===== src/rtl/logic_gate_pkg.sv =====
// Shared types and helpers for the reprogrammable truth-table gate.
package logic_gate_pkg;
  localparam int MAX_N_IN  = 6;
  localparam int MAX_N_OUT = 8;

  typedef enum logic [1:0] {UNCFG, LOAD, READY} lg_state_e;

  function automatic int tbits(input int n_in, input int n_out);
    return n_out * (1 << n_in);
  endfunction
endpackage


===== src/rtl/logic_gate_lut_if.sv =====
// Config/evaluation bus of logic_gate_lut; master drives stimulus, slave is the block.
interface logic_gate_lut_if #(
  parameter int N_IN  = 4,
  parameter int N_OUT = 1
);
  logic             i_CFG_START;
  logic             i_CFG_VALID;
  logic             i_CFG_BIT;
  logic             o_CFG_DONE;
  logic             o_READY;
  logic             i_VALID;
  logic [N_IN-1:0]  i_IN;
  logic             o_VALID;
  logic [N_OUT-1:0] o_Y;

  modport master (
    output i_CFG_START, i_CFG_VALID, i_CFG_BIT, i_VALID, i_IN,
    input  o_CFG_DONE, o_READY, o_VALID, o_Y
  );
  modport slave (
    input  i_CFG_START, i_CFG_VALID, i_CFG_BIT, i_VALID, i_IN,
    output o_CFG_DONE, o_READY, o_VALID, o_Y
  );
endinterface


===== src/rtl/logic_gate_cfg_loader.sv =====
// Serial truth-table loader: MSB-first shift-in, bit counter and UNCFG/LOAD/READY FSM.
module logic_gate_cfg_loader
  import logic_gate_pkg::*;
#(
  parameter int TBITS = 16
) (
  input  logic             clk,
  input  logic             rst_n,
  input  logic             cfg_start,
  input  logic             cfg_valid,
  input  logic             cfg_bit,
  output logic             cfg_done,
  output logic             ready,
  output logic [TBITS-1:0] tbl
);
  localparam int CW = $clog2(TBITS + 1);

  lg_state_e        state, state_n;
  logic [CW-1:0]    cnt, cnt_n, idx;
  logic [TBITS-1:0] tbl_n;
  logic             done_n;

  always_comb begin
    state_n = state;
    cnt_n   = cnt;
    tbl_n   = tbl;
    done_n  = 1'b0;
    idx     = cnt;
    case (state)
      UNCFG: if (cfg_start) begin state_n = LOAD; cnt_n = '0; end
      LOAD: begin
        // a restart with a simultaneous bit makes that bit number 0
        idx   = cfg_start ? '0 : cnt;
        cnt_n = idx;
        if (cfg_valid) begin
          tbl_n = {tbl[TBITS-2:0], cfg_bit};
          if (idx == CW'(TBITS - 1)) begin
            cnt_n   = '0;
            state_n = READY;
            done_n  = 1'b1;
          end else begin
            cnt_n = idx + CW'(1);
          end
        end
      end
      READY: if (cfg_start) begin state_n = LOAD; cnt_n = '0; end
      default: state_n = UNCFG;
    endcase
  end

  always_ff @(posedge clk or negedge rst_n) begin
    if (!rst_n) begin
      state    <= UNCFG;
      cnt      <= '0;
      tbl      <= '0;
      cfg_done <= 1'b0;
      ready    <= 1'b0;
    end else begin
      state    <= state_n;
      cnt      <= cnt_n;
      tbl      <= tbl_n;
      cfg_done <= done_n;
      ready    <= (state_n == READY);
    end
  end
endmodule


===== src/rtl/logic_gate_lut.sv =====
// N_OUT run-time loadable Boolean functions of one N_IN-bit vector, LATENCY-cycle registered output.
module logic_gate_lut
  import logic_gate_pkg::*;
#(
  parameter int N_IN    = 4,
  parameter int N_OUT   = 1,
  parameter int LATENCY = 1
) (
  input logic              i_CLK,
  input logic              i_RST_N,
  logic_gate_lut_if.slave  bus
);
  localparam int TSZ   = 1 << N_IN;
  localparam int TBITS = tbits(N_IN, N_OUT);

  logic [TBITS-1:0] tbl;
  logic             ready;

  logic_gate_cfg_loader #(.TBITS(TBITS)) u_cfg (
    .clk      (i_CLK),
    .rst_n    (i_RST_N),
    .cfg_start(bus.i_CFG_START),
    .cfg_valid(bus.i_CFG_VALID),
    .cfg_bit  (bus.i_CFG_BIT),
    .cfg_done (bus.o_CFG_DONE),
    .ready    (ready),
    .tbl      (tbl)
  );
  assign bus.o_READY = ready;

  logic [N_OUT-1:0] res;
  for (genvar c = 0; c < N_OUT; c++) begin : g_fn
    logic [TSZ-1:0] fn;
    assign fn     = tbl[c*TSZ +: TSZ];
    assign res[c] = fn[bus.i_IN];
  end

  // a reload request in READY discards everything in flight, including this cycle's sample
  logic flush, s0_vld;
  assign flush  = ready & bus.i_CFG_START;
  assign s0_vld = ready & bus.i_VALID & ~bus.i_CFG_START;

  logic [LATENCY:1]            vld_pipe;
  logic [LATENCY:1][N_OUT-1:0] y_pipe;
  logic [LATENCY:0]            vld_chain;
  logic [LATENCY:0][N_OUT-1:0] y_chain;
  assign vld_chain = {vld_pipe, s0_vld};
  assign y_chain   = {y_pipe, res};

  // data stages only advance with a live valid, so o_Y holds between results
  always_ff @(posedge i_CLK or negedge i_RST_N) begin
    if (!i_RST_N) begin
      vld_pipe <= '0;
      y_pipe   <= '0;
    end else begin
      for (int k = 1; k <= LATENCY; k++) begin
        vld_pipe[k] <= vld_chain[k-1] & ~flush;
        if (vld_chain[k-1] & ~flush) y_pipe[k] <= y_chain[k-1];
      end
    end
  end

  assign bus.o_VALID = vld_pipe[LATENCY];
  assign bus.o_Y     = y_pipe[LATENCY];
endmodule


===== src/flat_wrapper.sv =====
// flat-port wrapper written by rule: the top's interface ports become plain ports
module logic_gate_lut_flat import logic_gate_pkg::*;
#(
  parameter int N_IN    = 4,
  parameter int N_OUT   = 1,
  parameter int LATENCY = 1
)
  (i_CLK, i_RST_N, bus_i_CFG_START, bus_i_CFG_VALID, bus_i_CFG_BIT, bus_i_VALID, bus_i_IN, bus_o_CFG_DONE, bus_o_READY, bus_o_VALID, bus_o_Y);
  logic_gate_lut_if #(.N_IN(N_IN), .N_OUT(N_OUT)) bus_i ();
  input logic i_CLK;
  input logic i_RST_N;
  input wire logic [$bits(bus_i.i_CFG_START)-1:0] bus_i_CFG_START;
  input wire logic [$bits(bus_i.i_CFG_VALID)-1:0] bus_i_CFG_VALID;
  input wire logic [$bits(bus_i.i_CFG_BIT)-1:0] bus_i_CFG_BIT;
  input wire logic [$bits(bus_i.i_VALID)-1:0] bus_i_VALID;
  input wire logic [$bits(bus_i.i_IN)-1:0] bus_i_IN;
  output wire logic [$bits(bus_i.o_CFG_DONE)-1:0] bus_o_CFG_DONE;
  output wire logic [$bits(bus_i.o_READY)-1:0] bus_o_READY;
  output wire logic [$bits(bus_i.o_VALID)-1:0] bus_o_VALID;
  output wire logic [$bits(bus_i.o_Y)-1:0] bus_o_Y;
  assign bus_i.i_CFG_START = bus_i_CFG_START;
  assign bus_i.i_CFG_VALID = bus_i_CFG_VALID;
  assign bus_i.i_CFG_BIT = bus_i_CFG_BIT;
  assign bus_i.i_VALID = bus_i_VALID;
  assign bus_i.i_IN = bus_i_IN;
  assign bus_o_CFG_DONE = bus_i.o_CFG_DONE;
  assign bus_o_READY = bus_i.o_READY;
  assign bus_o_VALID = bus_i.o_VALID;
  assign bus_o_Y = bus_i.o_Y;
  logic_gate_lut #(.N_IN(N_IN), .N_OUT(N_OUT), .LATENCY(LATENCY)) u_core (.i_CLK(i_CLK), .i_RST_N(i_RST_N), .bus(bus_i));
endmodule

===== config.mk =====
export PLATFORM = asap7
export DESIGN_NAME = logic_gate_lut_flat
export DESIGN_NICKNAME = d
export VERILOG_FILES = /design/src/rtl/logic_gate_pkg.sv /design/src/rtl/logic_gate_lut_if.sv /design/src/rtl/logic_gate_cfg_loader.sv /design/src/rtl/logic_gate_lut.sv /design/src/flat_wrapper.sv
export SDC_FILE = /design/constraint.sdc
export NUM_CORES = 1
export LEC_CHECK = 0
export BUFFER_PORTS_ARGS = -buffer_cell BUFx4_ASAP7_75t_R
export CAP_MARGIN = 20
export CORE_UTILIZATION = 50
export CORNER = BC
export CTS_CLUSTER_SIZE = 20
export DETAILED_ROUTE_END_ITERATION = 6
export GPL_ROUTABILITY_DRIVEN = 1
export PLACE_DENSITY = 0.77
export REMOVE_ABC_BUFFERS = 1
export SYNTH_ARGS = -nofsm -noshare
export SYNTH_HDL_FRONTEND = slang
export SYNTH_SLANG_ARGS = --single-unit

===== constraint.sdc =====
# times in ps, capacitances in fF
create_clock -name i_CLK -period 200 [get_ports i_CLK]
set_clock_uncertainty 15 [all_clocks]
set_input_delay 40 -clock i_CLK [delete_from_list [all_inputs] [get_ports i_CLK]]
set_output_delay 40 -clock i_CLK [all_outputs]
set_load 10 [all_outputs]

==> flow_metrics.tcl, run 1 <==
set metrics [dict create \
    cts_max_path_buffers 2 \
    critPathArrivalTime_ps 201 \
    fin_ws_ps 11.9 \
    grt_pass1_wl_um 543 \
    static-leakage-power_nw 11.8 \
    clkTransAtPathRegs_ps 31 \
    critPathLaunchType "register" \
    dominant_combinational_cell_family_by_area_after_synthesis "simple AND/OR/NAND/NOR gates" \
    design.portCount 14 \
    post-synth-top-area-cell "DFFASRHQNx1_ASAP7_75t_R" \
    layout-area-overhead-vs-synth_pct 19.7 \
    worstPathMaxFanout 4 \
    synth_top_cells_by_count "DFFASRHQNx1_ASAP7_75t_R (26), INVx1_ASAP7_75t_R (22), NAND2x1_ASAP7_75t_R (20)" \
    dpl-instance-area_sq_um 23.6 \
    cts_buffers 3 \
    layout_min_cycle_time_ps 188 \
    synth.yosys.seq_area_share_pct 49.0 \
    drt-vias-per-instance 5.76 \
    yosys.area_share.simple_pct 22.3 \
    total_power_density_per_cell_area_nw_per_um2 16800 \
    dominantRegCellSynth "DFFASRHQNx1_ASAP7_75t_R" \
    fp.coreArea_sq_um 39.2 \
    timing.critical_path.required_ps 213 \
    hold_slack_ps 1.77 \
    cap_violations 0 \
    fp.dieW_um 8.35 \
    timing.fmax_mhz 5320 \
    syn-instance-count 144 \
    library_cell_with_the_highest_instance_count_after_synthesis "DFFASRHQNx1_ASAP7_75t_R" \
    fin_tns_setup_ps 0 \
    finalHoldViolCount 0 \
    slew_violations 0 \
    async_flop_share_pct 100 \
    worst_pin_slew_ps 59.2 \
    ctsHtreeMaxLevel 1 \
    cts_num_sinks 26 \
    hpwl_um 239 \
    wl_per_cell_um 1.41 \
    synth_xor_xnor_area_share_pct 0 \
    critical_path.endpoint_type "register" \
    grt_overflow 0 \
    outcome "finished clean" \
    drt_pre_antenna_iters 2 \
    place.port_buffers 13 \
    ant_diodes 0 \
    synth_compound_area_share_pct 19.6 \
    route.antenna.remaining_nets 0 \
    period_share_pct 94.0 \
    post_syn_area_sq_um 20.1 \
    ys_warn_count 1 \
    drive_above_1_share_pct 31.0 \
    area_contributors_post_synth "DFFASRHQNx1_ASAP7_75t_R (49%), NAND2x1_ASAP7_75t_R (8.7%), OA21x2_ASAP7_75t_R (7.6%), INVx1_ASAP7_75t_R (4.8%), OA211x2_ASAP7_75t_R (4.1%)" \
    post_synth_num_cell_types 24 \
    max-slew-margin-rel_pct 81.5 \
    grtUsageTotal_pct 6.17 \
    grt_setup_unrepaired "no" \
    detailroute.via_count 1324 \
    clock-root-buffer "BUFx2_ASAP7_75t_R" \
    avgSynthCellArea_sq_um 0.140 \
    max-vdd-ir-drop_mv 5.32 \
    tritoncts "built" \
    placement.setup.worst_slack_ps 10.9 \
    gp_congestion 0.473 \
    share_of_the_synthesized_area_in_the_top_cell_type_pct 49.0 \
    timing.final.setup_violations 0 \
    die_y_um 8.35 \
    number_of_global_route_vias_before_repair 1268 \
    floorplan.die_area_sq_um 69.6 \
    detail_route.drc_violations 0 \
    postCtsSetupRepairBufs 0 \
    final_area_sq_um 24.1 \
    drt_wl_total_um 325 \
    final_net_count 195 \
    number_of_drc_markers_in_iteration_0 32 \
    initial_utilization_pct 51.3 \
    fp-row-count 23 \
    worst_skew_pair.late_latency_ps 37 \
    synth-adder-area-share_pct 0 \
    holdCritPathClass "primary input to async pin" \
    worstSetupPathType "register to register" \
    synth.ff_latch_count 26 \
    grt_max_degree 27 \
]
state kept, by name, indices dropped and copies added (netlist names):
name                   flops
u_core.bus.o_VALID         1
u_core.bus.o_Y             1
u_core.u_cfg.cfg_done      1
u_core.u_cfg.cnt           5
u_core.u_cfg.ready         1
u_core.u_cfg.state         1
u_core.u_cfg.tbl          16
per-stage QoR:
| step | total power [mW] | util (%) | std cells |
|---|---|---|---|
| final | 0.406 | 61.4 | 230 |
| after global routing | 0.418 | 61.4 | 230 |
| after CTS | 0.407 | 61.4 | 230 |
| after detailed placement | 0.308 | 60.2 | 225 |
| after global placement | 0.306 | 60.2 | 225 |
| after floorplan | 0.281 | - | 161 |
placed cells by master, fill, tap and decap left out:
cell type,n
DFFASRHQNx1_ASAP7_75t_R,26
TIEHIx1_ASAP7_75t_R,26
INVx1_ASAP7_75t_R,22
NAND2x1_ASAP7_75t_R,20
OA21x2_ASAP7_75t_R,15
BUFx4_ASAP7_75t_R,13
AND2x2_ASAP7_75t_R,8
OA211x2_ASAP7_75t_R,7
AO21x1_ASAP7_75t_R,6
NOR2x1_ASAP7_75t_R,5
OR4x1_ASAP7_75t_R,4
OR3x1_ASAP7_75t_R,4
AOI21x1_ASAP7_75t_R,4
BUFx2_ASAP7_75t_R,4
BUFx3_ASAP7_75t_R,4
AND3x1_ASAP7_75t_R,3
OAI21x1_ASAP7_75t_R,3
OR5x1_ASAP7_75t_R,2
INVx4_ASAP7_75t_R,1
OR2x2_ASAP7_75t_R,1
AO21x2_ASAP7_75t_R,1
NOR3x1_ASAP7_75t_R,1
AND4x1_ASAP7_75t_R,1
OA33x2_ASAP7_75t_R,1
BUFx8_ASAP7_75t_R,1
BUFx6f_ASAP7_75t_R,1
layout make-up:
cell class / instances / area [sq um]
tie: 26 / 1.14
fill: 213 / 15.1
sequential: 26 / 9.86
inverter: 23 / 1.05
tap: 46 / 1.34
clock buffer: 4 / 0.394
multi-input combinational: 86 / 8.43
timing repair buffer: 19 / 1.90
layer usage:
metal | vias to the layer above | wire length (um) | track usage (%) | part of all wire [%]
M5 | 0 | 9 | 2.10 | 2.8
M6 | 0 | 0 | 0 | 0
M4 | 8 | 23 | 1.75 | 7.1
M7 | - | 0 | 0 | 0
M1 | 524 | - | - | -
M3 | 44 | 169 | 13.1 | 52
M2 | 748 | 122 | 13.0 | 38
what timing repair did:
action,in CTS,in global routing
gates resized for setup,0,0
hold buffers,1,0
endpoints found under the hold margin,26,0
setup endpoints to repair,0,0
critical path, cell delays in order, from the launching register on:
cell and delay, ps:
DFFASRHQNx1_ASAP7_75t_R 58, BUFx3_ASAP7_75t_R 21, NOR2x1_ASAP7_75t_R 10, OR4x1_ASAP7_75t_R 28, OR4x1_ASAP7_75t_R 27, INVx1_ASAP7_75t_R 7
AO21x2_ASAP7_75t_R 12
where the power goes:
group / internal [mW] / switching, mW / leakage (nW)
clock: 0.0432 / 0.0586 / 0.283
sequential: 0.185 / 0.0221 / 3.06
combinational: 0.0488 / 0.0478 / 8.45
total: 0.277 / 0.129 / 11.8
worst paths after layout:
kind / start / end / slack (ps) / depth (start not counted)
setup / recovery: u_core.u_cfg.ready / u_core.u_cfg.cnt[3] / 12 / 6
hold / removal: i_RST_N / u_core.u_cfg.tbl[14] / 2 / 2
setup reg to reg: u_core.u_cfg.ready / u_core.u_cfg.cnt[3] / 12 / 6
hold reg to reg: u_core.u_cfg.tbl[15] / u_core.u_cfg.tbl[15] / 29 / 1
max in group asynchronous: i_RST_N / u_core.u_cfg.tbl[0] / 152 / 2
min in group i_CLK: bus_i_CFG_START / u_core.u_cfg.cfg_done / 4 / 2
cells by family after synthesis:
| family | after synthesis |
|---|---|
| flip-flops | 26 |
| AND/OR/NAND/NOR | 49 |
| AO/OA/AOI/OAI | 37 |
| buffers and inverters | 31 |
| other | 1 |
Power figures use the tool's default switching activity.
==> run 2: changes to the inputs <==
Settings changed: CORE_ASPECT_RATIO set to 1.5, PLACE_DENSITY 0.77 to 0.76, SYNTH_HIERARCHICAL set to 1, SYNTH_MINIMUM_KEEP_SIZE set to 0.
==> run 2 against run 1 <==
Flip-flop and latch count is the same; synthesized cell count grew 13%; via count grew 3.0%; routed wire length grew 1.8%; largest cell class unchanged; largest power group unchanged; highest routed layer unchanged.
==> flow_metrics.tcl, run 2 <==
set metrics [dict create \
    max-vdd-ir-drop_mv 7.33 \
    drive_above_1_share_pct 27.8 \
    timing.critical_path.required_ps 145 \
    layout-area-overhead-vs-synth_pct 17.1 \
    totalPowerFinal_mw 0.418 \
    fin_tns_setup_ps 0 \
    layout_min_cycle_time_ps 190 \
    syn-instance-count 162 \
    ant_diodes 0 \
    worst_pin_slew_ps 50.2 \
    cts_buffers 3 \
    die_y_um 10.0 \
    grt_max_degree 34 \
    worst_skew_pair.late_latency_ps 37 \
    period_share_pct 94.8 \
    number_of_global_route_vias_before_repair 1401 \
    clock-root-buffer "BUFx2_ASAP7_75t_R" \
    post_synth_num_cell_types 28 \
    grt_overflow 0 \
    holdCritPathClass "primary input to async pin" \
    largest_register_ff_count 16 \
    fp-row-count 29 \
    worstPathMaxFanout 7 \
    drt_pre_antenna_iters 3 \
    place.port_buffers 13 \
    post-synth-top-area-cell "DFFASRHQNx1_ASAP7_75t_R" \
    reg_top3 "u_core/u_cfg/tbl (16), u_core/u_cfg/cnt (5)" \
    grtUsageTotal_pct 5.98 \
    ctsHtreeMaxLevel 1 \
    largest-register "u_core/u_cfg/tbl" \
    initial_utilization_pct 51.8 \
    fp.coreArea_sq_um 41.4 \
    cap_violations 0 \
    clkTransAtPathRegs_ps 34 \
    post_syn_area_sq_um 21.5 \
    detailroute.via_count 1364 \
    final_net_count 209 \
    outcome "finished clean" \
    static-leakage-power_nw 12.2 \
    gp_congestion 0.487 \
    slew_violations 0 \
    grt_setup_unrepaired "no" \
    route.antenna.remaining_nets 0 \
    hpwl_um 251 \
    critPathArrivalTime_ps 135 \
    design.portCount 14 \
    async_flop_share_pct 100 \
    cts_max_path_buffers 2 \
    dominantRegCellSynth "DFFASRHQNx1_ASAP7_75t_R" \
    drt_wl_total_um 331 \
    detail_route.drc_violations 0 \
    startpoint_of_the_most_critical_register_to_register_path "u_core/u_cfg/cnt[1]" \
    library_cell_with_the_highest_instance_count_after_synthesis "INVx1_ASAP7_75t_R" \
    grt_pass1_wl_um 576 \
    cts_num_sinks 26 \
    most-common-layout-cells "INVx1_ASAP7_75t_R (37), DFFASRHQNx1_ASAP7_75t_R (26), TIEHIx1_ASAP7_75t_R (26)" \
    floorplan.die_area_sq_um 73.7 \
    number_of_drc_markers_in_iteration_0 22 \
    final_area_sq_um 25.1 \
    avgSynthCellArea_sq_um 0.132 \
    timing.fmax_mhz 5280 \
    drt-vias-per-instance 5.33 \
    critPathLaunchType "register" \
    critical_path.endpoint_type "output port" \
    timing.reg2reg.setup_slack_ps 17 \
    fp.dieW_um 7.35 \
    setup.worst_path.start "u_core/u_cfg/ready" \
    dpl-instance-area_sq_um 24.6 \
    tritoncts "built" \
    share_of_the_synthesized_area_in_the_top_cell_type_pct 45.9 \
    synth.ff_latch_count 26 \
    multiInputGateArea_sq_um 8.57 \
    synth_top_cells_by_count "INVx1_ASAP7_75t_R (37), DFFASRHQNx1_ASAP7_75t_R (26), NAND2x1_ASAP7_75t_R (25)" \
    max-slew-margin-rel_pct 84.3 \
    timing.final.setup_violations 0 \
    finalHoldViolCount 0 \
    final-seq-area_sq_um 9.86 \
    wl_per_cell_um 1.29 \
    total_power_density_per_cell_area_nw_per_um2 16600 \
    worstSetupPathType "register to output port" \
    area_contributors_post_synth "DFFASRHQNx1_ASAP7_75t_R (46%), NAND2x1_ASAP7_75t_R (10%), INVx1_ASAP7_75t_R (7.5%), OA21x2_ASAP7_75t_R (7.1%), OA211x2_ASAP7_75t_R (5.4%)" \
    mostFrequentLayoutCell "INVx1_ASAP7_75t_R" \
    synth.yosys.seq_area_share_pct 45.9 \
    ys_warn_count 34 \
    nFillCells 228 \
]
==> run 2: changes by cell type in the layout (fill, tap and decap cells not counted), sizes merged, moves of 3 or more <==
cell	change
OA211	+3
NAND2	+6
AND2	-6
OAI21	-3
INV	+16
==> run 2: layout make-up <==
class / instances / share of cell area [%]
Sequential cell: 26 / 39.2
Tie cell: 26 / 4.52
Timing Repair Buffer: 17 / 6.84
Tap cell: 58 / 6.73
Clock buffer: 4 / 1.57
Multi-Input combinational cell: 86 / 34.1
Inverter: 39 / 7.02
==> run 2: layer usage <==
layer	share of wire (%)	wire length, um	track usage, %	up-vias
M1	-	-	-	559
M2	34	114	11.6	754
M3	58	191	14.0	40
M4	3.6	12	1.00	11
M5	3.6	12	2.04	0
M6	0	0	0	0
M7	0	0	0	-
==> run 2: through the flow <==
stage | hold slack, ps | worst slack (ps) | instances | util (%)
3_5_place_dp | 33.1 | 19.7 | 250 | 59.3
4_1_cts | 2.62 | 11.2 | 256 | 60.7
3_3_place_gp | 32.4 | 22.0 | 250 | 59.3
2_1_floorplan | 8.10 | -32.1 | 177 | -
5_1_grt | 0.835 | 7.60 | 256 | 60.7
6_report | 1.02 | 10.5 | 256 | 60.7
==> run 2: worst max-delay path, cell delays in order, from the launching register on <==
cell                     delay (ps)
DFFASRHQNx1_ASAP7_75t_R          54
INVx3_ASAP7_75t_R                14
BUFx4_ASAP7_75t_R                27
==> run 2: where the power goes <==
group | internal (mW) | switching [mW]
Sequential | 0.188 | 0.0188
Combinational | 0.0534 | 0.0574
Clock | 0.0431 | 0.0580
==> run 2: cells by family (layout without fill, tap and decap cells) <==
| family | count (synthesis) | count (layout) | synth area share [%] |
|---|---|---|---|
| simple gates | 50 | 50 | 21.6 |
| buf+inv | 48 | 60 | 13.7 |
| flops | 26 | 26 | 45.9 |
| compound gates | 35 | 35 | 17.5 |
| xor+xnor | 1 | 1 | 0.815 |
| other cells | 2 | 26 | 0.408 |
==> run 2: worst paths after layout <==
kind | cells past startpoint | endpoint
worst max-delay path | 2 | bus_o_READY
worst min-delay path | 2 | u_core/bus.o_VALID
worst max register to register | 4 | u_core/u_cfg/ready
worst min register to register | 2 | u_core/u_cfg/tbl[10]
max in group asynchronous | 2 | u_core/u_cfg/tbl[8]
min in group i_CLK | 2 | u_core/u_cfg/tbl[0]
==> run 2: what timing repair did <==
item | CTS | global route
hold endpoints to repair | 26 | 0
resized for setup | 0 | 0
setup endpoints to repair | 1 | 0
setup buffers | 1 | 0
hold buffers | 1 | 0
==> run 3: changes to the inputs <==
Settings changed: CELL_PAD_IN_SITES_DETAIL_PLACEMENT set to 0, CELL_PAD_IN_SITES_GLOBAL_PLACEMENT set to 1, CORE_UTILIZATION 50 to 47, PLACE_DENSITY 0.76 to 0.86.
Clock period 200 ps to 190 ps, I/O delays scaled along.
==> run 3 against run 2 <==
Non-clock buffer count up 5; global-route usage down 0.47 points; largest power group unchanged; die area up 4.9%; routed wire length up 1.2%; sequential share of layout area down 0.71 points; setup slack worse by 2.4 ps.
==> flow_metrics.tcl, run 3 (same netlist as run 2, synthesis figures left out) <==
set metrics [dict create \
    critPathLaunchType "register" \
    place.port_buffers 13 \
    worst_skew_pair.late_latency_ps 38 \
    detail_route.drc_violations 0 \
    number_of_drc_markers_in_iteration_0 27 \
    drive_above_1_share_pct 29.6 \
    tritoncts "built" \
    initial_utilization_pct 48.6 \
    grt_max_degree 34 \
    holdCritPathClass "primary input to register" \
    totalPowerFinal_mw 0.444 \
    reg_top3 "u_core/u_cfg/tbl (16), u_core/u_cfg/cnt (5)" \
    total_power_density_per_cell_area_nw_per_um2 17300 \
    grtUsageTotal_pct 5.51 \
    static-leakage-power_nw 12.6 \
    seq_power_share_pct 48.7 \
    outcome "finished clean" \
    max-slew-margin-rel_pct 83.3 \
    routedLengthm2_um 121 \
    cts_buffers 3 \
    detailroute.via_count 1444 \
    grt_setup_unrepaired "no" \
    hpwl_um 245 \
    period_share_pct 95.7 \
    critical_path.endpoint_type "output port" \
    grt_overflow 0 \
    m4_wirelength_um 19 \
    number_of_global_route_vias_before_repair 1338 \
    grt_pass1_wl_um 570 \
    timing.final.setup_violations 0 \
    wl_m3_um 180 \
    cts_num_sinks 26 \
    largest_register_ff_count 16 \
    cap_violations 0 \
    fp-row-count 30 \
    wl_per_cell_um 1.27 \
    timing.critical_path.required_ps 137 \
    clock-root-buffer "BUFx2_ASAP7_75t_R" \
    mostFrequentLayoutCell "INVx1_ASAP7_75t_R" \
    worst_pin_slew_ps 53.3 \
    max-vdd-ir-drop_mv 7.89 \
    comb_power_share_pct 27.4 \
    worstPathMaxFanout 7 \
    critPathArrivalTime_ps 129 \
    finalHoldViolCount 0 \
    drt_wl_total_um 335 \
    most-common-layout-cells "INVx1_ASAP7_75t_R (37), DFFASRHQNx1_ASAP7_75t_R (26), TIEHIx1_ASAP7_75t_R (26)" \
    post-route-util_pct 58.0 \
    cts_max_path_buffers 2 \
    p_int_mw 0.302 \
    gp_congestion 0.474 \
    ant_diodes 0 \
    nFillCells 252 \
    layout-area-overhead-vs-synth_pct 19.3 \
    drt-vias-per-instance 5.49 \
    largest-register "u_core/u_cfg/tbl" \
    timing.fmax_mhz 5500 \
    switching_share_pct 32.0 \
    floorplan.die_area_sq_um 77.2 \
    clkTransAtPathRegs_ps 33 \
    fin_tns_setup_ps 0 \
    p_clk_share_pct 23.9 \
    layout_min_cycle_time_ps 182 \
    p_sw_mw 0.142 \
    drt_pre_antenna_iters 2 \
    fp.coreArea_sq_um 44.2 \
    slew_violations 0 \
    design.portCount 14 \
    die_y_um 10.3 \
    final_net_count 214 \
    worstSetupPathType "register to output port" \
    fp.dieW_um 7.52 \
    route.antenna.remaining_nets 0 \
    ctsHtreeMaxLevel 1 \
]
==> run 3: cell types whose count changed in the layout (fill, tap and decap cells not counted), sizes merged <==
cell,previous run,this run
BUF,21,26
==> run 3: path summary, 6_finish.rpt <==
path	start	endpoint	slack, ps	cells past startpoint
max	u_core/u_cfg/ready	bus_o_READY	8	2
max in group asynchronous	i_RST_N	u_core/u_cfg/tbl[4]	131	3
max reg2reg	u_core/u_cfg/ready	u_core/u_cfg/tbl[4]	9	5
min reg2reg	u_core/u_cfg/tbl[9]	u_core/u_cfg/tbl[10]	30	2
min	bus_i_CFG_START	u_core/u_cfg/cfg_done	9	3
min in group asynchronous	i_RST_N	u_core/u_cfg/tbl[12]	10	3
==> run 3: layout make-up <==
| cell class | count | area [sq um] | area share, % |
|---|---|---|---|
| clock buffers | 4 | 0.394 | 1.54 |
| inverters | 39 | 1.76 | 6.89 |
| multi-input cells | 86 | 8.57 | 33.5 |
| flip-flops and latches | 26 | 9.86 | 38.5 |
| well taps | 60 | 1.75 | 6.83 |
| tie cells | 26 | 1.14 | 4.44 |
| repair buffers | 22 | 2.13 | 8.31 |
==> run 3: worst max-delay path, cell delays in order, from the launching register on <==
cell and delay (ps):
DFFASRHQNx1_ASAP7_75t_R 54, INVx3_ASAP7_75t_R 14, BUFx4f_ASAP7_75t_R 21
==> run 3: through the flow <==
step | hold slack (ps) | worst slack (ps) | std cells | cell area [sq um]
2_1_floorplan | 6.10 | -42.1 | 177 | 21.3
3_3_place_gp | 32.4 | 13.2 | 254 | 24.8
3_5_place_dp | 32.4 | 11.6 | 254 | 24.8
4_1_cts | 0.642 | 3.96 | 260 | 25.4
5_1_grt | 7.10 | 4.02 | 263 | 25.6
6_report | 8.79 | 8.08 | 263 | 25.6
==> run 3: metal layers <==
| metal | track usage (%) | share of wire (%) | vias to the layer above |
|---|---|---|---|
| M1 | - | - | 569 |
| M2 | 11.8 | 36 | 792 |
| M3 | 11.4 | 54 | 69 |
| M4 | 1.31 | 5.7 | 14 |
| M5 | 2.23 | 3.9 | 0 |
| M6 | 0 | 0 | 0 |
| M7 | 0 | 0 | - |
==> run 3: power by group through the flow <==
| stage | clock network (mW) | logic [mW] | registers [mW] |
|---|---|---|---|
| finish | 0.106 | 0.121 | 0.216 |
| floorplan | 0 | 0.0921 | 0.220 |
| detailed placement | 0 | 0.119 | 0.222 |
| CTS | 0.108 | 0.120 | 0.216 |
| global placement | 0 | 0.118 | 0.221 |
| global route | 0.113 | 0.128 | 0.218 |
==> run 3: repair_timing <==
action,4_1_cts,5_1_grt
setup endpoints to repair,1,1
hold endpoints to repair,26,12
hold buffers,1,3
resized for setup,0,1
setup buffers,1,0
